Note: the PDK is modified. The flow below ran on ASAP7 with modified .lib files, in which the cells' delays, pin capacitances and power were randomly rescaled. The results are therefore not those of the original ASAP7. The other PDK files (.lef, .gds, wire RC) are unchanged.

File: config.mk
export PLATFORM = asap7
export DESIGN_NAME = pe_port_arbiter
export DESIGN_NICKNAME = d
export VERILOG_FILES = /design/src/rtl/pe_port_arbiter.sv
export SDC_FILE = /design/constraint.sdc
export NUM_CORES = 1
export LEC_CHECK = 0
export ABC_AREA = 1
export BUFFER_PORTS_ARGS = -buffer_cell BUFx4_ASAP7_75t_R
export CAP_MARGIN = 20
export CORE_MARGIN = 1
export CORE_UTILIZATION = 40
export CORNER = WC
export DETAILED_ROUTE_END_ITERATION = 12
export PLACE_DENSITY = 0.61
export SYNTH_ARGS = -nofsm -noshare
export SYNTH_HDL_FRONTEND = slang
export SYNTH_SLANG_ARGS = --single-unit
export WC_NLDM_LIB_FILES = /design/modified/asap7sc7p5t_AO_RVT_SS_nldm_211120.lib /design/modified/asap7sc7p5t_INVBUF_RVT_SS_nldm_220122.lib /design/modified/asap7sc7p5t_OA_RVT_SS_nldm_211120.lib /design/modified/asap7sc7p5t_SIMPLE_RVT_SS_nldm_211120.lib /design/modified/asap7sc7p5t_SEQ_RVT_SS_nldm_220123.lib
File: constraint.sdc
# times in ps, capacitances in fF
create_clock -name clk -period 400 [get_ports clk]
set_clock_uncertainty 20 [all_clocks]
set_input_delay 80 -clock clk [delete_from_list [all_inputs] [get_ports clk]]
set_output_delay 80 -clock clk [all_outputs]
set_load 2 [all_outputs]
File: src/rtl/pe_port_arbiter.sv
// rtl/pe_port_arbiter.sv - two-requester PE injection port arbiter, 2-deep FIFOs, round-robin bursts
// PE_ARB_FIXED_PRIO_EN: requester A always wins ties; FSM and burst counter stay idle.
`ifndef TOTAL_WIDTH
`define TOTAL_WIDTH 32
`endif

module pe_port_arbiter #(
  parameter logic [7:0]  x_coord   = 'd0,
  parameter logic [7:0]  y_coord   = 'd0,
  parameter int unsigned BURST_MAX = 4
) (
  input  logic                    clk,
  input  logic                    rst,
  input  logic                    i_valid_a,
  input  logic [`TOTAL_WIDTH-1:0] i_data_a,
  output logic                    o_ready_a,
  input  logic                    i_valid_b,
  input  logic [`TOTAL_WIDTH-1:0] i_data_b,
  output logic                    o_ready_b,
  output logic                    o_valid,
  output logic [`TOTAL_WIDTH-1:0] o_data,
  input  logic                    i_ready,
  output logic [1:0]              o_grant
);

  localparam int W = `TOTAL_WIDTH;
  localparam logic [1:0] IDLE    = 2'd0;
  localparam logic [1:0] SERVE_A = 2'd1;
  localparam logic [1:0] SERVE_B = 2'd2;

  // Coordinates only identify the tile; they never steer arbitration.
  logic unused_cfg;
  assign unused_cfg = ^{x_coord, y_coord, 4'(BURST_MAX)};

  logic [W-1:0] mem_a [2];
  logic [W-1:0] mem_b [2];
  logic         wp_a, rp_a, wp_b, rp_b;
  logic [1:0]   cnt_a, cnt_b;
  logic         ne_a, ne_b, push_a, push_b, pop_a, pop_b;

  logic [1:0]   state, state_n;
  logic [3:0]   bcnt, bcnt_n;
  logic         last_b;
  logic         free, load, sel_b;

  assign o_ready_a = rst & (cnt_a != 2'd2);
  assign o_ready_b = rst & (cnt_b != 2'd2);
  assign ne_a      = (cnt_a != 2'd0);
  assign ne_b      = (cnt_b != 2'd0);
  assign push_a    = i_valid_a & o_ready_a;
  assign push_b    = i_valid_b & o_ready_b;
  assign pop_a     = load & ~sel_b;
  assign pop_b     = load & sel_b;

  always_ff @(posedge clk) begin
    if (push_a) mem_a[wp_a] <= i_data_a;
    if (push_b) mem_b[wp_b] <= i_data_b;
  end

  always_ff @(posedge clk) begin
    if (!rst) begin
      wp_a  <= 1'b0;
      rp_a  <= 1'b0;
      cnt_a <= 2'd0;
      wp_b  <= 1'b0;
      rp_b  <= 1'b0;
      cnt_b <= 2'd0;
    end else begin
      if (push_a) wp_a <= ~wp_a;
      if (pop_a)  rp_a <= ~rp_a;
      if (push_b) wp_b <= ~wp_b;
      if (pop_b)  rp_b <= ~rp_b;
      case ({push_a, pop_a})
        2'b10:   cnt_a <= cnt_a + 2'd1;
        2'b01:   cnt_a <= cnt_a - 2'd1;
        default: cnt_a <= cnt_a;
      endcase
      case ({push_b, pop_b})
        2'b10:   cnt_b <= cnt_b + 2'd1;
        2'b01:   cnt_b <= cnt_b - 2'd1;
        default: cnt_b <= cnt_b;
      endcase
    end
  end

  always_comb begin
    free    = ~o_valid | i_ready;
    load    = free & (ne_a | ne_b);
    sel_b   = 1'b0;
    state_n = state;
    bcnt_n  = bcnt;
`ifdef PE_ARB_FIXED_PRIO_EN
    sel_b = ~ne_a;
`else
    case (state)
      SERVE_A: sel_b = ne_b & (~ne_a | (bcnt == 4'(BURST_MAX)));
      SERVE_B: sel_b = ~(ne_a & (~ne_b | (bcnt == 4'(BURST_MAX))));
      default: sel_b = (ne_a & ne_b) ? ~last_b : ne_b;
    endcase
    if (load) begin
      state_n = sel_b ? SERVE_B : SERVE_A;
      // Burst continues only when the same requester keeps the channel.
      if (state == state_n)
        bcnt_n = (bcnt == 4'(BURST_MAX)) ? bcnt : bcnt + 4'd1;
      else
        bcnt_n = 4'd1;
    end else if (free) begin
      state_n = IDLE;
      bcnt_n  = 4'd0;
    end
`endif
  end

  always_ff @(posedge clk) begin
    if (!rst) begin
      o_valid <= 1'b0;
      o_data  <= '0;
      o_grant <= 2'b00;
      state   <= IDLE;
      bcnt    <= 4'd0;
      last_b  <= 1'b1;
    end else if (load) begin
      o_valid <= 1'b1;
      o_data  <= sel_b ? mem_b[rp_b] : mem_a[rp_a];
      o_grant <= sel_b ? 2'b10 : 2'b01;
      last_b  <= sel_b;
      state   <= state_n;
      bcnt    <= bcnt_n;
    end else if (free) begin
      o_valid <= 1'b0;
      o_grant <= 2'b00;
      state   <= state_n;
      bcnt    <= bcnt_n;
    end
  end

endmodule

File: asap7_excerpts/config.mk
# Some lines of asap7/config.mk
# The design's config.mk overrides what is set with ?=.
export DONT_USE_CELLS          = *x1p*_ASAP7* *xp*_ASAP7*
export DONT_USE_CELLS          += SDF* ICG*
export IO_PLACER_H             ?= M4
export IO_PLACER_V             ?= M5
export PLACE_DENSITY ?= 0.60
export MIN_ROUTING_LAYER       ?= M2
export MIN_CLK_ROUTING_LAYER   ?= M4
export MAX_ROUTING_LAYER       ?= M7
File: asap7_excerpts/tech.lef
# Some lines of asap7/lef/asap7_tech_1x_201209.lef
LAYER M2
  TYPE ROUTING ;
  DIRECTION HORIZONTAL ;
  WIDTH 0.018 ;
  PITCH 0.045 0.036 ;
END M2
LAYER M3
  TYPE ROUTING ;
  DIRECTION VERTICAL ;
  PITCH 0.036 ;
  WIDTH 0.018 ;
END M3
LAYER M4
  TYPE ROUTING ;
  DIRECTION HORIZONTAL ;
  PITCH 0.048 ;
  WIDTH 0.024 ;
END M4
LAYER M5
  TYPE ROUTING ;
  DIRECTION VERTICAL ;
  PITCH 0.048 ;
  WIDTH 0.024 ;
END M5
LAYER M6
  TYPE ROUTING ;
  DIRECTION HORIZONTAL ;
  PITCH 0.064 ;
  WIDTH 0.032 ;
END M6
LAYER M7
  TYPE ROUTING ;
  DIRECTION VERTICAL ;
  PITCH 0.064 ;
  WIDTH 0.032 ;
  TYPE ROUTING ;
  DIRECTION VERTICAL ;
END M7
# Some lines of asap7/lef/asap7sc7p5t_28_R_1x_220121a.lef
SITE asap7sc7p5t
  CLASS CORE ;
  SIZE 0.054 BY 0.270 ;
END asap7sc7p5t
File: asap7_excerpts/setRC.tcl
# Some lines of asap7/setRC.tcl
# kohm/um and fF/um, for estimates until the routed wires are extracted.
set_layer_rc -layer M2 -resistance 4.62311E-02 -capacitance 1.84542E-01
set_layer_rc -layer M3 -resistance 3.63251E-02 -capacitance 1.53955E-01
set_layer_rc -layer M4 -resistance 2.03083E-02 -capacitance 1.89434E-01
set_layer_rc -layer M5 -resistance 1.93005E-02 -capacitance 1.71593E-01
set_layer_rc -layer M6 -resistance 1.18619E-02 -capacitance 1.76146E-01
set_layer_rc -layer M7 -resistance 1.25311E-02 -capacitance 1.47030E-01
set_wire_rc -signal -resistance 3.23151E-02 -capacitance 1.73323E-01
set_wire_rc -clock -resistance 5.13971E-02 -capacitance 1.44549E-01
File: asap7_excerpts/modified/cells.lib
/* modified .lib (not the original values) */
/* An excerpt, not the whole library; the values are the modified ones that the flow read. It holds,
   for a selection of cell families, the type with the most total area after synthesis (run 1). Some
   cells of the worst setup path after layout (run 1) are included. Some of that path's arcs have
   their delay table, with only the index points near the path's slews and loads. Further tables are
   examples, with their first few index points only. Units and nominal conditions, the same in each
   file, are given once. Other cells, attributes and tables are omitted. */
/* /design/modified/asap7sc7p5t_AO_RVT_SS_nldm_211120.lib (modified) */
library (asap7sc7p5t_AO_RVT_SS_nldm_211120) {
  delay_model : table_lookup;
  capacitive_load_unit (1,ff);
  leakage_power_unit : "1pW";
  time_unit : "1ps";
  voltage_unit : "1V";
  input_threshold_pct_fall : 50;
  input_threshold_pct_rise : 50;
  nom_voltage : 0.63;
  output_threshold_pct_fall : 50;
  output_threshold_pct_rise : 50;
  slew_lower_threshold_pct_fall : 10;
  slew_lower_threshold_pct_rise : 10;
  slew_upper_threshold_pct_fall : 90;
  slew_upper_threshold_pct_rise : 90;
  lu_table_template (delay_template_7x7_x1) {
    variable_1 : input_net_transition;
    variable_2 : total_output_net_capacitance;
  }
  power_lut_template (power_template_7x7_x1) {
    variable_1 : input_transition_time;
    variable_2 : total_output_net_capacitance;
  }
  cell (AO21x1_ASAP7_75t_R) {
    area : 0.08748;
    leakage_power () {
      value : 3494.3;
    }
    pin (Y) {
      direction : output;
      function : "(A1 * A2) + (B)";
      internal_power () {
        related_pin : "B";
        when : "(!A1 * !A2)";
        rise_power (power_template_7x7_x1) {
          index_1 ("5, 10, 20");
          index_2 ("0.72, 1.44, 2.88");
          values ( \
            "0.0974295, 0.100626, 0.103068", \
            "0.0946073, 0.0979271, 0.100601", \
            "0.0894184, 0.0923558, 0.0956818" \
          );
        }
      }
    }
    pin (A1) {
      direction : input;
      capacitance : 0.514506;
    }
    pin (A2) {
      direction : input;
      capacitance : 0.528252;
    }
    pin (B) {
      direction : input;
      capacitance : 0.529141;
    }
  }
  cell (AOI21x1_ASAP7_75t_R) {
    area : 0.11664;
    pin (Y) {
      direction : output;
      function : "(!A1 * !B) + (!A2 * !B)";
      timing () {
        related_pin : "A2";
        timing_sense : negative_unate;
        timing_type : combinational;
        cell_rise (delay_template_7x7_x1) {
          index_1 ("10, 20, 40");
          index_2 ("0.36, 0.72, 1.44, 2.88, 5.76, 11.52");
          values ( \
            "12.5168, 14.6288, 18.7896, 27.0538, 43.4794, 76.2604", \
            "14.7816, 16.9399, 21.0995, 29.4131, 45.8559, 78.6413", \
            "17.9652, 20.5579, 25.3775, 33.9467, 50.397, 83.2871" \
          );
        }
      }
    }
    pin (A1) {
      direction : input;
      capacitance : 1.02945;
    }
    pin (A2) {
      direction : input;
      capacitance : 0.885352;
    }
    pin (B) {
      direction : input;
      capacitance : 1.06635;
    }
  }
}
/* /design/modified/asap7sc7p5t_INVBUF_RVT_SS_nldm_220122.lib (modified) */
library (asap7sc7p5t_INVBUF_RVT_SS_nldm_211120) {
  lu_table_template (delay_template_7x7_x1) {
    variable_1 : input_net_transition;
    variable_2 : total_output_net_capacitance;
  }
  cell (BUFx2_ASAP7_75t_R) {
    area : 0.0729;
    leakage_power () {
      value : 1961.34;
    }
    pin (Y) {
      direction : output;
      function : "A";
      timing () {
        related_pin : "A";
        timing_sense : positive_unate;
        timing_type : combinational;
        cell_rise (delay_template_7x7_x1) {
          index_1 ("40, 80");
          index_2 ("11.52, 23.04");
          values ( \
            "39.3571, 60.083", \
            "45.2924, 65.9501" \
          );
        }
      }
    }
    pin (A) {
      direction : input;
      capacitance : 0.63819;
    }
  }
  cell (INVx1_ASAP7_75t_R) {
    area : 0.04374;
    leakage_power () {
      value : 770.802;
    }
    pin (Y) {
      direction : output;
      function : "!A";
    }
    pin (A) {
      direction : input;
      capacitance : 0.659793;
    }
  }
  cell (INVx2_ASAP7_75t_R) {
    area : 0.05832;
    pin (Y) {
      direction : output;
      function : "!A";
      timing () {
        related_pin : "A";
        timing_sense : negative_unate;
        timing_type : combinational;
        cell_fall (delay_template_7x7_x1) {
          index_1 ("40, 80, 160");
          index_2 ("2.88, 5.76, 11.52");
          values ( \
            "16.4395, 22.6873, 32.781", \
            "22.4862, 31.1807, 43.8062", \
            "30.4474, 42.6709, 60.5868" \
          );
        }
      }
    }
    pin (A) {
      direction : input;
      capacitance : 1.26467;
    }
  }
}
/* /design/modified/asap7sc7p5t_OA_RVT_SS_nldm_211120.lib (modified) */
library (asap7sc7p5t_OA_RVT_SS_nldm_211120) {
  lu_table_template (delay_template_7x7_x1) {
    variable_1 : input_net_transition;
    variable_2 : total_output_net_capacitance;
  }
  cell (OA21x2_ASAP7_75t_R) {
    area : 0.10206;
    leakage_power () {
      value : 4192.74;
    }
    pin (Y) {
      direction : output;
      function : "(A1 * B) + (A2 * B)";
      timing () {
        related_pin : "A1";
        timing_sense : positive_unate;
        timing_type : combinational;
        cell_rise (delay_template_7x7_x1) {
          index_1 ("5, 10");
          index_2 ("1.44, 2.88");
          values ( \
            "24.7618, 29.5196", \
            "26.0173, 30.7817" \
          );
        }
      }
    }
    pin (A1) {
      direction : input;
      capacitance : 0.702817;
    }
    pin (A2) {
      direction : input;
      capacitance : 0.743806;
    }
    pin (B) {
      direction : input;
      capacitance : 0.728303;
    }
  }
}
/* /design/modified/asap7sc7p5t_SIMPLE_RVT_SS_nldm_211120.lib (modified) */
library (asap7sc7p5t_SIMPLE_RVT_SS_nldm_211120) {
  lu_table_template (delay_template_7x7_x1) {
    variable_1 : input_net_transition;
    variable_2 : total_output_net_capacitance;
  }
  power_lut_template (power_template_7x7_x1) {
    variable_1 : input_transition_time;
    variable_2 : total_output_net_capacitance;
  }
  cell (AND3x1_ASAP7_75t_R) {
    area : 0.08748;
    leakage_power () {
      value : 3121.15;
    }
    pin (Y) {
      direction : output;
      function : "(A * B * C)";
      timing () {
        related_pin : "A";
        timing_sense : positive_unate;
        timing_type : combinational;
        cell_rise (delay_template_7x7_x1) {
          index_1 ("5, 10, 20");
          index_2 ("0.72, 1.44, 2.88");
          values ( \
            "29.4503, 34.8078, 44.1021", \
            "30.562, 35.8879, 45.2088", \
            "33.1102, 38.4517, 47.7661" \
          );
        }
      }
    }
    pin (A) {
      direction : input;
      capacitance : 0.630968;
    }
    pin (B) {
      direction : input;
      capacitance : 0.587803;
    }
    pin (C) {
      direction : input;
      capacitance : 0.586894;
    }
  }
  cell (NAND2x1_ASAP7_75t_R) {
    area : 0.08748;
    leakage_power () {
      value : 1315.67;
    }
    pin (Y) {
      direction : output;
      function : "(!A) + (!B)";
      timing () {
        related_pin : "A";
        timing_sense : negative_unate;
        timing_type : combinational;
        cell_rise (delay_template_7x7_x1) {
          index_1 ("5, 10, 20");
          index_2 ("0.72, 1.44");
          values ( \
            "12.2279, 16.1052", \
            "13.5711, 17.4817", \
            "16.461, 20.3478" \
          );
        }
      }
      internal_power () {
        related_pin : "B";
        rise_power (power_template_7x7_x1) {
          index_1 ("5, 10");
          index_2 ("0.72, 1.44");
          values ( \
            "0.210574, 0.217161", \
            "0.201926, 0.210173" \
          );
        }
      }
    }
    pin (A) {
      direction : input;
      capacitance : 1.31336;
    }
    pin (B) {
      direction : input;
      capacitance : 1.31271;
    }
  }
  cell (NOR2x1_ASAP7_75t_R) {
    area : 0.08748;
    leakage_power () {
      value : 1947.64;
    }
    pin (Y) {
      direction : output;
      function : "(!A * !B)";
    }
    pin (A) {
      direction : input;
      capacitance : 1.02482;
    }
    pin (B) {
      direction : input;
      capacitance : 1.04166;
    }
  }
  cell (NOR2x2_ASAP7_75t_R) {
    area : 0.1458;
    pin (Y) {
      direction : output;
      function : "(!A * !B)";
      timing () {
        related_pin : "B";
        timing_sense : negative_unate;
        timing_type : combinational;
        cell_fall (delay_template_7x7_x1) {
          index_1 ("10, 20, 40");
          index_2 ("1.44, 2.88, 5.76");
          values ( \
            "9.24901, 12.1203, 17.6651", \
            "12.0204, 14.9567, 20.4482", \
            "15.9883, 20.0127, 26.2564" \
          );
        }
      }
    }
    pin (A) {
      direction : input;
      capacitance : 1.97304;
    }
    pin (B) {
      direction : input;
      capacitance : 2.10067;
    }
  }
  cell (OR2x2_ASAP7_75t_R) {
    area : 0.08748;
    leakage_power () {
      value : 2924.78;
    }
    pin (Y) {
      direction : output;
      function : "(A) + (B)";
      timing () {
        related_pin : "A";
        timing_sense : positive_unate;
        timing_type : combinational;
        cell_rise (delay_template_7x7_x1) {
          index_1 ("5, 10, 20");
          index_2 ("1.44, 2.88");
          values ( \
            "25.4445, 30.6202", \
            "27.2813, 32.452", \
            "30.7616, 35.919" \
          );
        }
      }
    }
    pin (A) {
      direction : input;
      capacitance : 0.477764;
    }
    pin (B) {
      direction : input;
      capacitance : 0.491689;
    }
  }
  cell (XOR2x2_ASAP7_75t_R) {
    area : 0.16038;
    leakage_power () {
      value : 7142.62;
    }
    pin (Y) {
      direction : output;
      function : "(A * !B) + (!A * B)";
      timing () {
        related_pin : "A";
        timing_sense : positive_unate;
        timing_type : combinational;
        when : "!B";
        cell_rise (delay_template_7x7_x1) {
          index_1 ("5, 10, 20");
          index_2 ("1.44, 2.88, 5.76");
          values ( \
            "24.2974, 28.7884, 36.5264", \
            "25.3688, 29.8502, 37.5827", \
            "27.2144, 31.6957, 39.4157" \
          );
        }
      }
    }
    pin (A) {
      direction : input;
      capacitance : 1.11838;
    }
    pin (B) {
      direction : input;
      capacitance : 1.18953;
    }
  }
}
/* /design/modified/asap7sc7p5t_SEQ_RVT_SS_nldm_220123.lib (modified) */
library (asap7sc7p5t_SEQ_RVT_SS_nldm_220123) {
  lu_table_template (delay_template_7x7) {
    variable_1 : input_net_transition;
    variable_2 : total_output_net_capacitance;
  }
  power_lut_template (passive_power_template_7x1) {
    variable_1 : input_transition_time;
  }
  cell (DFFHQNx1_ASAP7_75t_R) {
    area : 0.2916;
    leakage_power () {
      value : 4627.91;
    }
    pin (QN) {
      direction : output;
      function : "IQN";
      timing () {
        related_pin : "CLK";
        timing_sense : non_unate;
        timing_type : rising_edge;
        cell_rise (delay_template_7x7) {
          index_1 ("5, 10, 20, 40");
          index_2 ("2.88, 5.76");
          values ( \
            "57.8804, 71.6027", \
            "59.0554, 72.7753", \
            "61.4413, 75.1667", \
            "65.8599, 79.5828" \
          );
        }
      }
    }
    pin (CLK) {
      direction : input;
      capacitance : 0.491302;
      internal_power () {
        when : "(!D * !QN)";
        fall_power (passive_power_template_7x1) {
          index_1 ("5, 10");
          values ( \
            "0.460328, 0.458183" \
          );
        }
      }
    }
    pin (D) {
      direction : input;
      capacitance : 0.577199;
    }
    ff (IQN,IQNN) {
      clocked_on : "CLK";
      next_state : "!D";
    }
  }
}
The following results are with the modified .lib, not the original.
=== Word level (Yosys, flattened, before mapping) ===
Memories as Yosys holds them, arrays and structs flattened. A register that Yosys moved wholly into a read port is not among the register bits.
Cells that the tools add are included.

* Magnitude comparators: 0
* Shift operators: 0
* $mul: 0
* Equal/unequal tests: 10
* Div/mod/pow operators: 0
* $add $sub $neg: 5
* Muxes and demuxes: 26
* Reductions and logical operators: 5
* Bitwise operators: 24

{| class="wikitable"
|+ Operator list
! operator !! number
|-
| $mux W32 || 1
|-
| $mux W4 || 5
|-
| $mux W2 || 6
|-
| $mux W1 || 11
|-
| $and A1 B1 Y1 || 10
|-
| $not A1 Y1 || 10
|-
| $reduce_bool A2 Y1 || 5
|-
| $pmux W2 S2 || 2
|-
| $eq A2 B1 Y1 const B || 3
|-
| $eq A2 B2 Y1 const B || 3
|-
| $add A2 B1 Y2 const B || 2
|-
| $add A4 B1 Y4 const B || 1
|-
| $eq A4 B3 Y1 const B || 1
|-
| $ne A2 B2 Y1 const B || 2
|-
| $or A1 B1 Y1 || 4
|-
| $sub A2 B1 Y2 const B || 2
|-
| $eq A2 B2 Y1 || 1
|-
| $pmux W1 S2 || 1
|}

* Bits in latches: 0
* Bits in read-only memories: 0
* Register bits after elaboration: 50
* Memories kept: 2
* Word-level logic and storage cells: 84
* Output and inout bits: 37
* Bits of input ports: 69
* Memory bits (writable): 128

{| class="wikitable"
|+ Memories
! memory !! depth !! bits a word !! read ports !! clocked after Yosys merged registers in !! wr ports !! RTL line !! RTL
|-
| mem_a || 2 || 32 || 1 || 1 || 1 || 35 || <nowiki>logic [W-1:0] mem_a [2];</nowiki>
|-
| mem_b || 2 || 32 || 1 || 1 || 1 || 36 || <nowiki>logic [W-1:0] mem_b [2];</nowiki>
|}

=== Depth between registers and ports, before layout ===
Gate-level depths: netlist (run 1).

* Depth in word-level cells: 12
* Depth in mapped cells: 12
* Gate-level depth less buffers: 12

=== Worst setup path before layout (run 1) ===
OpenSTA, ideal clock, no wires.

* Path kind: input to register
* Start: in rst
* End: mem mem_b[1][10] (netlist name)
* Library setup time: 18.0 ps
* Path slack: 33.6 ps
* Cell stages on the path: 9
* Arrival time: 328.5 ps
* Required time: 362.0 ps
* Path buffers: 3
* Path through: BUFx2 > OA21x2 > AND2x4 > INVx1 > OR2x2 > BUFx2 > BUFx3 > NAND2x1 > OA21x2

* Longest elaborated chain between the ends: 4

{| class="wikitable"
|+ Ends and longest elaborated chain
! element !! RTL line !! RTL
|-
| from (decl) || 13 || <nowiki>input logic rst,</nowiki>
|-
| $and A1 B1 Y1 || 47 || <nowiki>assign o_ready_b = rst & (cnt_b != 2'd2);</nowiki>
|-
| named net o_ready_b || 19 || <nowiki>output logic o_ready_b,</nowiki>
|-
| $and A1 B1 Y1 || 51 || <nowiki>assign push_b = i_valid_b & o_ready_b;</nowiki>
|-
| $mux W1 || 57 || <nowiki>if (push_b) mem_b[wp_b] <= i_data_b;</nowiki>
|-
| $mux W1 (not written as such) || 57 ||
|-
| to (decl) || 36 ||
|}

The timed path passes the listed nets, and every way through them passes these cells.

=== Worst setup path in the final report (run 1) ===
* Start: reg cnt_a[0]
* End: reg o_data[21]

* Longest elaborated chain between the ends: 6
* Elaborated cells between the ends (all ways): 12
* Classes of those cells: mux (3); bitwise (8); reduce/logical (1)

{| class="wikitable"
|+ Ends and longest elaborated chain
! element !! RTL line !! RTL
|-
| from (decl) || 38 || <nowiki>logic [1:0] cnt_a, cnt_b;</nowiki>
|-
| from (signal assigned) || 74 || <nowiki>2'b10: cnt_a <= cnt_a + 2'd1;</nowiki>
|-
| from (signal assigned) || 75 || <nowiki>2'b01: cnt_a <= cnt_a - 2'd1;</nowiki>
|-
| from (signal assigned) || 76 || <nowiki>default: cnt_a <= cnt_a;</nowiki>
|-
| $reduce_bool A2 Y1 (*) || 48 || <nowiki>assign ne_a = (cnt_a != 2'd0);</nowiki>
|-
| $not A1 Y1 || 96 || <nowiki>SERVE_A: sel_b = ne_b & (~ne_a | (bcnt == 4'(BURST_MAX)));</nowiki>
|-
| $or A1 B1 Y1 || 96 ||
|-
| $and A1 B1 Y1 || 96 ||
|-
| $pmux W1 S2 || 95 || <nowiki>case (state)</nowiki>
|-
| $mux W32 || 124 || <nowiki>o_data <= sel_b ? mem_b[rp_b] : mem_a[rp_a];</nowiki>
|-
| to (signal assigned) || 124 ||
|-
| to (decl) || 21 || <nowiki>output logic [`TOTAL_WIDTH-1:0] o_data,</nowiki>
|}

Every way passes the cells marked *; elsewhere a longest branch is shown, timed or not.
A chain may end at the register's enable or synchronous reset.

=== The excerpt's cells in the synthesized netlist (run 1) ===
{| class="wikitable"
|+ Cells by type
! cell type !! number !! area (um^2)
|-
| DFFHQNx1 || 178 || 51.905
|-
| AO21x1 || 131 || 11.460
|-
| NAND2x1 || 109 || 9.535
|-
| OA21x2 || 76 || 7.757
|-
| NOR2x1 || 85 || 7.436
|-
| AND3x1 || 68 || 5.949
|-
| AOI21x1 || 43 || 5.016
|-
| INVx1 || 113 || 4.943
|-
| BUFx2 || 53 || 3.864
|-
| NOR2x2 || 6 || 0.875
|-
| XOR2x2 || 5 || 0.802
|-
| INVx2 || 9 || 0.525
|-
| OR2x2 || 2 || 0.175
|-
| types not in the excerpt (10) || 59 || 7.640
|-
| all cells || 937 || 117.879
|}

=== Worst setup path after layout (run 1), arc by arc ===
With extracted wires. A load is pins plus wire; the timer also models wire resistance, so a delay can differ from the table's value at that load.

* Path kind: register to register
* Clock arrival at the launching flip-flop: 72.1 ps

{| class="wikitable"
|+ Arcs
! cell type !! pins !! edge in and out !! input wire delay (ps) !! input transition (ps) !! load (fF) !! arc delay (ps)
|-
| DFFHQNx1 || CLK -> QN || rise -> rise || 0.0 || 17.2 || 5.04 || 70.9
|-
| INVx2 || A -> Y || rise -> fall || 0.4 || 59.0 || 4.21 || 22.6
|-
| NOR2x2 || B -> Y || fall -> rise || 0.3 || 26.0 || 4.64 || 22.3
|-
| AOI21x1 || B -> Y || rise -> fall || 0.2 || 32.7 || 3.52 || 26.7
|-
| NOR2x2 || B -> Y || fall -> rise || 0.5 || 39.5 || 2.16 || 18.3
|-
| NOR2x2 || B -> Y || rise -> fall || 0.2 || 22.8 || 4.28 || 18.2
|-
| AOI21x1 || A2 -> Y || fall -> rise || 0.2 || 27.1 || 3.84 || 36.4
|-
| BUFx2 || A -> Y || rise -> rise || 0.2 || 61.4 || 21.13 || 54.4
|-
| AOI22x1 || B1 -> Y || rise -> fall || 10.2 || 99.9 || 1.02 || 28.4
|-
| AOI21x1 || A2 -> Y || fall -> rise || 0.1 || 36.9 || 0.70 || 19.8
|}

* Arrival time: 402.2 ps
* Required time: 433.7 ps
* Path slack: 31.5 ps

The following results are with the modified .lib, not the original.
==> run summary, run 1 <==
Register area share after synthesis: 44.0%
Status: finished clean
Worst Setup Path Type: register to register
Dpl ws: 34.5 ps
Hold buffer count at cts: 0
Area leader, netlist: DFFHQNx1
Root buffer cell: BUFx4
Leakage: 2470 nW
Worst vdd ir: 5.19 mV
Final setup TNS: 0 ps
Rows: 63
I/O Pins: 106
Initial DRC Count: 134
Wl on M2: 1.12 mm
Gpl congestion: 0.541
Via density: 6.66
First-pass GRT wire length: 3.62 mm
Most common cell after layout, fill and taps aside: DFFHQNx1
Grt total ovfl: 0
Area growth, synth to finish: 15.4%
Maximum capacitance violations: 0
Crit path required time: 434 ps
Clk sinks: 178
Skew-Pair Late Insertion Delay: 72 ps
Most frequent cells in the layout: DFFHQNx1 (176), AO21x1 (130), INVx1 (112)
Slowest cell delay on critical path: 71 ps
Synthesized area: 118 um2
Overall routed net length: 2.30 mm
Fmax achieved: 2.71 GHz
Synth Area per Inst: 0.126 um2
Residual DRC: 0
Crit path DAT: 402 ps
Distinct cells, synth: 23
Post-DP HPWL: 1.65 mm
Slew @ Worst Pin: 138 ps
Post-Synthesis Cells: 937
Total CTS buffers: 17
Largest net degree at the start of global routing: 55
Class of the worst hold path: input port to register
Final period util: 92.1%
Via Count: 7779
Clock tree buffer depth: 2
Initial Util: 40.5%
Slew Limit Fails: 0
Final instance area: 136 um2
Register bit count reported by yosys: 178
Fill count: 1510
Post-CTS Resized: 0
Worst-path clk slew: 17 ps
Worst setup EP type: register
Remaining antenna violation count: 0
CP Launch Type: register
Wire length on M4: 138 um
P per Cell Area: 16600 nW/um2
Vias in the first global route: 7044
Post-Syn Nets: 1006
Yosys warns: 1
CP Cell Sequence: INVx2 -> NOR2x2 -> AOI21x1 -> NOR2x2 -> NOR2x2 -> AOI21x1 -> BUFx2 -> AOI22x1 -> AOI21x1
Die Width: 19.2 um
Layout cell share with drive strength beyond 1: 26.3%
WL M3: 971 um
Total power: 2.26 mW
Core area: 291 um2
Min Tclk post-route: 368 ps
Number of H-tree levels: 4
Net count, final: 1099
Critical Path Slowest Stage Cell: DFFHQNx1
Final setup fails: 0
Final hold viol count: 0
Top post-synthesis cells by area: DFFHQNx1 (44%), AO21x1 (9.7%), NAND2x1 (8.1%), OA21x2 (6.6%), NOR2x1 (6.3%)
Crit path max fanout: 20
IO Port Bufs: 105
Slew HR: 57.0%
Top cell type's share of synthesized area: 44.0%
Drt pass-1 iters: 2
Overall routing resource usage: 7.76%
Setup Fix Bufs, Post-CTS: 0
Die Ht: 19.2 um
CTS tree: done
Fin worst setup slack: 31.5 ps
Die area: 367 um2
DR WL/cell: 1.97 um
RSZ-0062 raised after global routing: false
Inserted Diodes: 0
Post-place instance area: 131 um2
==> path summary, 6_finish.rpt <==
| kind | start | endpoint | slack (ps) | cells after the start |
|---|---|---|---|---|
| max | cnt_a[0] | o_data[21] | 32 | 9 |
| min | rst | cnt_a[0] | 20 | 3 |
| max reg2reg | cnt_a[0] | o_data[21] | 32 | 9 |
| min reg2reg | rp_a | rp_a | 44 | 1 |
==> synth_stat cells <==
cell type / count
DFFHQNx1: 178
AO21x1: 131
INVx1: 113
NAND2x1: 109
NOR2x1: 85
OA21x2: 76
AND3x1: 68
BUFx2: 53
AOI21x1: 43
AOI22x1: 32
INVx2: 9
OAI21x1: 9
BUFx3: 8
NOR2x2: 6
XOR2x2: 5
AND2x2: 2
AND2x4: 2
NOR3x1: 2
OR2x2: 2
INVx3: 1
NAND3x1: 1
OA211x2: 1
OR3x1: 1
==> cell type report <==
type                    instances  area [um2]  area share [%]
repair buffers                135        13.5            9.94
inverters                     123        5.55            4.08
well taps                     126        3.67            2.70
multi-input cells             575        55.9            41.1
flip-flops and latches        178        51.9            38.2
clock buffers                  20        3.98            2.92
clock inverters                11        1.53            1.12
==> through the flow <==
| step | hold WS [ps] | instances | utilization [%] |
|---|---|---|---|
| final | 20.0 | 1168 | 46.7 |
| after detailed placement | 44.4 | 1137 | 44.8 |
| after CTS | 17.3 | 1168 | 46.7 |
| after floorplan | 42.3 | 937 | - |
| after global routing | 15.9 | 1168 | 46.7 |
| after global placement | 44.3 | 1137 | 44.8 |
==> metal layers <==
layer  track usage, %  vias up  part of all wire, %
M1                  -     3220                    -
M2               20.8     4197                   48
M3               13.1      286                   42
M4               1.98       76                  6.0
M5               2.36        0                  3.3
M6                  0        0                    0
M7                  0        -                    0
==> logic make-up (layout without fill, tap and decap cells) <==
family	count (synthesis)	in the layout	share of synthesized area [%]
DFF	178	178	44.0
buffers and inverters	184	289	8.57
AOI/OAI and AO/OA	292	292	25.5
xor gates and xnor gates	5	5	0.680
and+or+nand+nor	278	278	21.2
==> power by group <==
| group | total, mW | internal (mW) | switching (mW) |
|---|---|---|---|
| Combinational | 0.989 | 0.482 | 0.505 |
| Sequential | 0.846 | 0.729 | 0.116 |
| Clock | 0.422 | 0.238 | 0.183 |
==> critical path: cells and delay by family, from the launching register on <==
family,cells,cell delay (ps)
AO/OA/AOI/OAI,4,111
buffers and inverters,2,77
flip-flops,1,71
AND/OR/NAND/NOR,3,59
==> state kept, by name, indices dropped and copies added (netlist names), named ones only <==
signal / flops
o_data: 32
o_grant: 2
cnt_b: 2
o_valid: 1
cnt_a: 2
bcnt: 4
last_b: 1
wp_a: 1
rp_a: 1
mem_b: 64
rp_b: 1
wp_b: 1
mem_a: 64
No activity file was read; power rests on OpenSTA's default activity.
==> inputs of run 2 (changes only) <==
- CTS_BUF_LIST: not set -> BUFx16f_ASAP7_75t_R
The following results are with the modified .lib, not the original.
==> run summary, run 2 (synthesized netlist as in run 1, its figures left out) <==
Fmax achieved: 2.67 GHz (-1.5%)
Final period util: 93.6% (+1.4 points)
Die Ht: 19.2 um (unchanged)
Gpl congestion: 0.541 (unchanged)
Most common cell after layout, fill and taps aside: DFFHQNx1
Critical Path Slowest Stage Cell: DFFHQNx1
Min Tclk post-route: 374 ps (+5.74 ps)
Total CTS buffers: 17 (unchanged)
Worst setup EP type: register
Logic pwr share: 41.7% (-2.1 points)
Clk sinks: 178 (unchanged)
Post-layout util: 47.3% (+0.57 points)
CP Cell Sequence: INVx2 -> OA21x2 -> AND2x4 -> INVx1 -> OR2x2 -> BUFx10 -> NAND2x1 -> OA21x2
Setup Fix Bufs, Post-CTS: 0 (unchanged)
Remaining antenna violation count: 0 (unchanged)
Fin worst setup slack: 25.8 ps (-5.74 ps)
Worst Setup Path Type: register to register
Max Used Layer: M5
Number of H-tree levels: 4 (unchanged)
Via Count: 7754 (-0.32%)
Min-delay src: rst
Overall routing resource usage: 7.78% (+0.014 points)
Post-DP HPWL: 1.65 mm (unchanged)
Drt pass-1 iters: 4 (+2)
Overall routed net length: 2.30 mm (-0.17%)
Most frequent cells in the layout: DFFHQNx1 (176), AO21x1 (130), INVx1 (112)
Slew @ Worst Pin: 146 ps (+8.37 ps)
Final instance area: 138 um2 (+1.2%)
Initial DRC Count: 178 (+33%)
CTS tree: done
Reg-to-Reg Start: cnt_a[0]
Kind of cell adding the most delay to the critical path: simple AND/OR/NAND/NOR gates
P per Cell Area: 17200 nW/um2 (+3.9%)
Final setup fails: 0 (unchanged)
Root buffer cell: BUFx16f
Critical path's most frequent cell: OA21x2
Slew HR: 54.4% (-2.6 points)
Maximum capacitance violations: 0 (unchanged)
Clock tree buffer depth: 2 (unchanged)
Initial Util: 40.5% (unchanged)
Worst-path clk slew: 12 ps (-5 ps)
Net count, final: 1099 (unchanged)
Area growth, synth to finish: 16.8%
Status: finished clean
Top flop regs: mem_a: 64 flops, mem_b: 64 flops, o_data: 32 flops
WP buf/inv: 3 (+1)
Die Width: 19.2 um (unchanged)
Int Pwr: 1.55 mW (+6.6%)
Final hold viol count: 0 (unchanged)
Final setup TNS: 0 ps (unchanged)
I/O Pins: 106 (unchanged)
Core area: 291 um2 (unchanged)
Slowest cell delay on critical path: 69 ps (-2 ps)
Inserted Diodes: 0 (unchanged)
First-pass GRT wire length: 3.61 mm (-0.25%)
RSZ-0062 raised after global routing: false
Rows: 63 (unchanged)
Hold buffer count at cts: 0 (unchanged)
Reg power frac: 35.8% (-1.7 points)
Crit path DAT: 389 ps (-13 ps)
Sw Pwr: 825 uW (+2.5%)
Crit path max fanout: 54 (+170%)
Dpl ws: 34.5 ps (unchanged)
Die area: 367 um2 (unchanged)
WL M3: 982 um (+1.1%)
IO Port Bufs: 105 (unchanged)
Wl on M2: 1.10 mm (-1.5%)
Switching Fraction: 34.8% (-0.91 points)
Vias in the first global route: 7007 (-0.53%)
Skew-Pair Late Insertion Delay: 50 ps (-22 ps)
Critical path launch point: cnt_a[0]
Worst vdd ir: 5.70 mV (+9.8%)
Layout cell share with drive strength beyond 1: 26.3% (unchanged)
Wire length on M4: 142 um (+2.9%)
Residual DRC: 0 (unchanged)
Slew Limit Fails: 0 (unchanged)
Clock Power Share: 22.6% (+3.9 points)
DR WL/cell: 1.97 um (-0.17%)
Class of the worst hold path: input port to register
Post-place instance area: 131 um2 (unchanged)
Crit path required time: 415 ps (-19 ps)
Via density: 6.64 (-0.32%)
Leakage: 2510 nW (+1.7%)
Grt total ovfl: 0 (unchanged)
CP Launch Type: register
Largest net degree at the start of global routing: 55 (unchanged)
Post-CTS Resized: 0 (unchanged)
## run 2: changes by cell type in the layout (fill, tap and decap cells not counted)
cell     before  now
BUFx4       106  105
BUFx16f       0   17
INVx2        10   13
BUFx10       20    1
## run 2: per-stage QoR
step                hold slack (ps)  cells  power, mW
floorplan                      42.3    937       1.70
global placement               44.3   1137       1.84
detailed placement             44.4   1137       1.85
global route                   42.0   1168       2.45
CTS                            36.4   1168       2.39
finish                         43.3   1168       2.37
## run 2: area by class of cell
type	count	area (um2)
Fill cell	1503	153
Tap cell	126	3.67
Timing Repair Buffer	135	13.5
Inverter	123	5.55
Clock inverter	14	1.71
Sequential cell	178	51.9
Clock buffer	17	5.45
Multi-Input combinational cell	575	55.9
## run 2: final timing paths
path | to | slack [ps] | cells past startpoint
min | cnt_a[0] | 43 | 3
max reg2reg | mem_a[1][18] | 26 | 8
max | mem_a[1][18] | 26 | 8
min reg2reg | rp_a | 44 | 1
## run 2: worst min-delay path, stage by stage
cell and delay, ps:
BUFx4 25, OAI21x1 10, NOR2x1 9
## run 2: power groups by stage
stage / registers (mW) / clock network [mW] / logic [mW]
CTS: 0.851 / 0.540 / 0.996
floorplan: 0.842 / 0 / 0.860
global placement: 0.858 / 0 / 0.987
finish: 0.849 / 0.535 / 0.989
global route: 0.858 / 0.553 / 1.04
detailed placement: 0.857 / 0 / 0.991
## run 2: per-layer routing
metal  up-vias  track usage [%]
M1        3220                -
M2        4145             20.8
M3         310             13.2
M4          79             1.92
M5           0             2.43
M6           0                0
M7           -                0
==> inputs of run 3 (changes only) <==
- ABC_AREA: 1 -> not set
The following results are with the modified .lib, not the original.
==> run summary, run 3 <==
Register area share after synthesis: 46.0% (+2.0 points)
Most numerous cell in the Yosys netlist: DFFHQNx1
Fin worst setup slack: 31.1 ps (+5.36 ps)
Total power: 2.25 mW (-5.1%)
Worst setup EP type: register
CP Launch Type: register
Via density: 6.50 (-2.2%)
Reg-to-Reg Start: bcnt[3]
P per Cell Area: 16900 nW/um2 (-1.9%)
Hold depth: 2 (-1)
Gpl congestion: 0.540 (-0.18%)
Wire length on M4: 175 um (+23%)
Final hold viol count: 0 (unchanged)
Maximum capacitance violations: 0 (unchanged)
Hold buffer count at cts: 0 (unchanged)
Most common cell after layout, fill and taps aside: DFFHQNx1
Largest net degree at the start of global routing: 66 (+20%)
Synth Area per Inst: 0.127 um2 (+0.58%)
Most used DFF post-synth: DFFHQNx1
Residual DRC: 0 (unchanged)
Fin Hold WS: 41.9 ps (-1.42 ps)
Post-place instance area: 125 um2 (-4.6%)
Crit path DAT: 391 ps (+2 ps)
RSZ-0062 raised after global routing: false
Post-DP HPWL: 1.59 mm (-3.3%)
Distinct cells, synth: 28 (+22%)
Slowest cell delay on critical path: 77 ps (+8 ps)
Net count, final: 1047 (-4.7%)
Status: finished clean
Yosys warns: 1 (unchanged)
Top cell type's share of synthesized area: 46.0% (+2.0 points)
WL M3: 1.07 mm (+8.7%)
I/O Pins: 106 (unchanged)
Post-Synthesis Cells: 891 (-4.9%)
Post-Syn Nets: 960 (-4.6%)
Area growth, synth to finish: 18.2%
Slew HR: 50.1% (-4.3 points)
Critical path launch point: bcnt[3]
Most frequent cells in the layout: DFFHQNx1 (176), AO21x1 (151), NOR2x1 (150)
Rows: 61 (-3.2%)
Post-CTS Resized: 0 (unchanged)
Area leader, netlist: DFFHQNx1
Most frequent cells after synthesis: DFFHQNx1 (178), AO21x1 (152), NOR2x1 (150)
Worst Setup Path Type: register to register
IO Port Bufs: 105 (unchanged)
R2R setup slack: 31 ps (+5 ps)
Top post-synthesis cells by area: DFFHQNx1 (46%), AO21x1 (12%), NOR2x1 (12%), OA21x2 (5.3%), INVx1 (4.5%)
Via Count: 7230 (-6.8%)
Die area: 353 um2 (-3.9%)
Crit path capture: o_data[24]
Initial Util: 40.9% (+0.41 points)
Slew Limit Fails: 0 (unchanged)
Clock tree buffer depth: 2 (unchanged)
Register bit count reported by yosys: 178 (unchanged)
CTS tree: done
Number of H-tree levels: 4 (unchanged)
Dpl ws: 34.9 ps (+0.486 ps)
Synthesized area: 113 um2 (-4.4%)
Final period util: 92.2% (-1.3 points)
Crit path max fanout: 28 (-48%)
Overall routing resource usage: 7.85% (+0.077 points)
Final setup fails: 0 (unchanged)
Setup Fix Bufs, Post-CTS: 0 (unchanged)
Initial DRC Count: 240 (+35%)
Total CTS buffers: 17 (unchanged)
CP Cell Sequence: NAND2x1 -> OR5x1 -> AND3x1 -> AO21x2 -> BUFx3 -> OA211x2 -> OA21x2
Class of the worst hold path: input port to register
Fmax achieved: 2.71 GHz (+1.5%)
Overall routed net length: 2.19 mm (-5.0%)
Drt pass-1 iters: 4 (unchanged)
Die Width: 18.8 um (-2.0%)
Synth async-reset ratio: 0% (unchanged)
Die Ht: 18.8 um (-2.0%)
DR WL/cell: 1.96 um (-0.26%)
R2r worst-path depth: 7 (-1)
Worst vdd ir: 7.50 mV (+32%)
Clk sinks: 178 (unchanged)
Crit path required time: 423 ps (+7 ps)
Root buffer cell: BUFx16f
RR Endpoint: o_data[24]
Max Used Layer: M5
Leakage: 2370 nW (-5.5%)
Grt total ovfl: 0 (unchanged)
Final setup TNS: 0 ps (unchanged)
Skew-Pair Late Insertion Delay: 52 ps (+2 ps)
Min Tclk post-route: 369 ps (-5.36 ps)
Layout cell share with drive strength beyond 1: 29.7% (+3.4 points)
Worst-path clk slew: 13 ps (about the same)
Remaining antenna violation count: 0 (unchanged)
Final instance area: 133 um2 (-3.2%)
Core area: 276 um2 (-5.3%)
Wl on M2: 837 um (-24%)
Inserted Diodes: 0 (unchanged)
Vias in the first global route: 6937 (-1.0%)
Slew @ Worst Pin: 160 ps (+13.7 ps)
First-pass GRT wire length: 3.45 mm (-4.5%)
Top flop regs: mem_a: 64 flops, mem_b: 64 flops, o_data: 32 flops
Critical Path Slowest Stage Cell: OR5x1
## run 3: cell types whose count changed after synthesis, sizes merged, moves of 13 or more
cell / previous run / this run
NOR2: 91 / 150
AND3: 68 / 11
NAND2: 109 / 53
AOI21: 43 / 2
OA211: 1 / 37
AOI22: 32 / 1
AO21: 131 / 152
OA21: 76 / 58
AO32: 0 / 16
AO22: 0 / 15
AND2: 4 / 17
## run 3: worst min path at each step
stage              endpoint    startpoint
5_1_grt         mem_b[1][1]   i_data_b[1]
4_1_cts         mem_b[0][6]   i_data_b[6]
3_3_place_gp    mem_a[0][4]   mem_a[0][4]
2_1_floorplan   mem_a[0][4]   mem_a[0][4]
6_report       mem_b[1][30]  i_data_b[30]
3_5_place_dp    mem_a[0][4]   mem_a[0][4]
## run 3: cell families (layout without fill, tap and decap cells)
logic type      Yosys count  after routing  synth area share [%]
simple gates            243            243                  19.0
xor+xnor                  7              7                 0.996
buf+inv                 178            278                  8.63
compound gates          285            285                  25.3
flops                   178            178                  46.0
## run 3: area by class of cell
class / instances / area [um2]
Clock buffer: 17 / 5.45
Inverter: 118 / 5.18
Fill cell: 1505 / 142
Sequential cell: 178 / 51.9
Clock inverter: 15 / 3.22
Tap cell: 122 / 3.56
Multi-Input combinational cell: 535 / 51.1
Timing Repair Buffer: 128 / 12.8
## run 3: power breakdown
part	internal, mW	total [mW]	switching [mW]
Combinational	0.486	0.852	0.364
Sequential	0.708	0.829	0.120
Clock	0.345	0.572	0.227
Total	1.54	2.25	0.711
## run 3: critical path: cells and delay by family (launching register included)
kind                   cells  cell delay (ps)
AO/OA/AOI/OAI              3              120
buffers and inverters      1               28
flip-flops                 1               62
AND/OR/NAND/NOR            3              123
## run 3: through the flow
step | std cells | util, %
after floorplan | 891 | -
after global placement | 1081 | 45.2
after detailed placement | 1081 | 45.2
after CTS | 1113 | 48.3
after global routing | 1113 | 48.3
final | 1113 | 48.3
## run 3: layer usage
layer	up-vias	global-route usage, %
M1	3088	-
M2	3782	16.6
M3	278	16.1
M4	82	2.77
M5	0	2.94
M6	0	0
M7	-	0
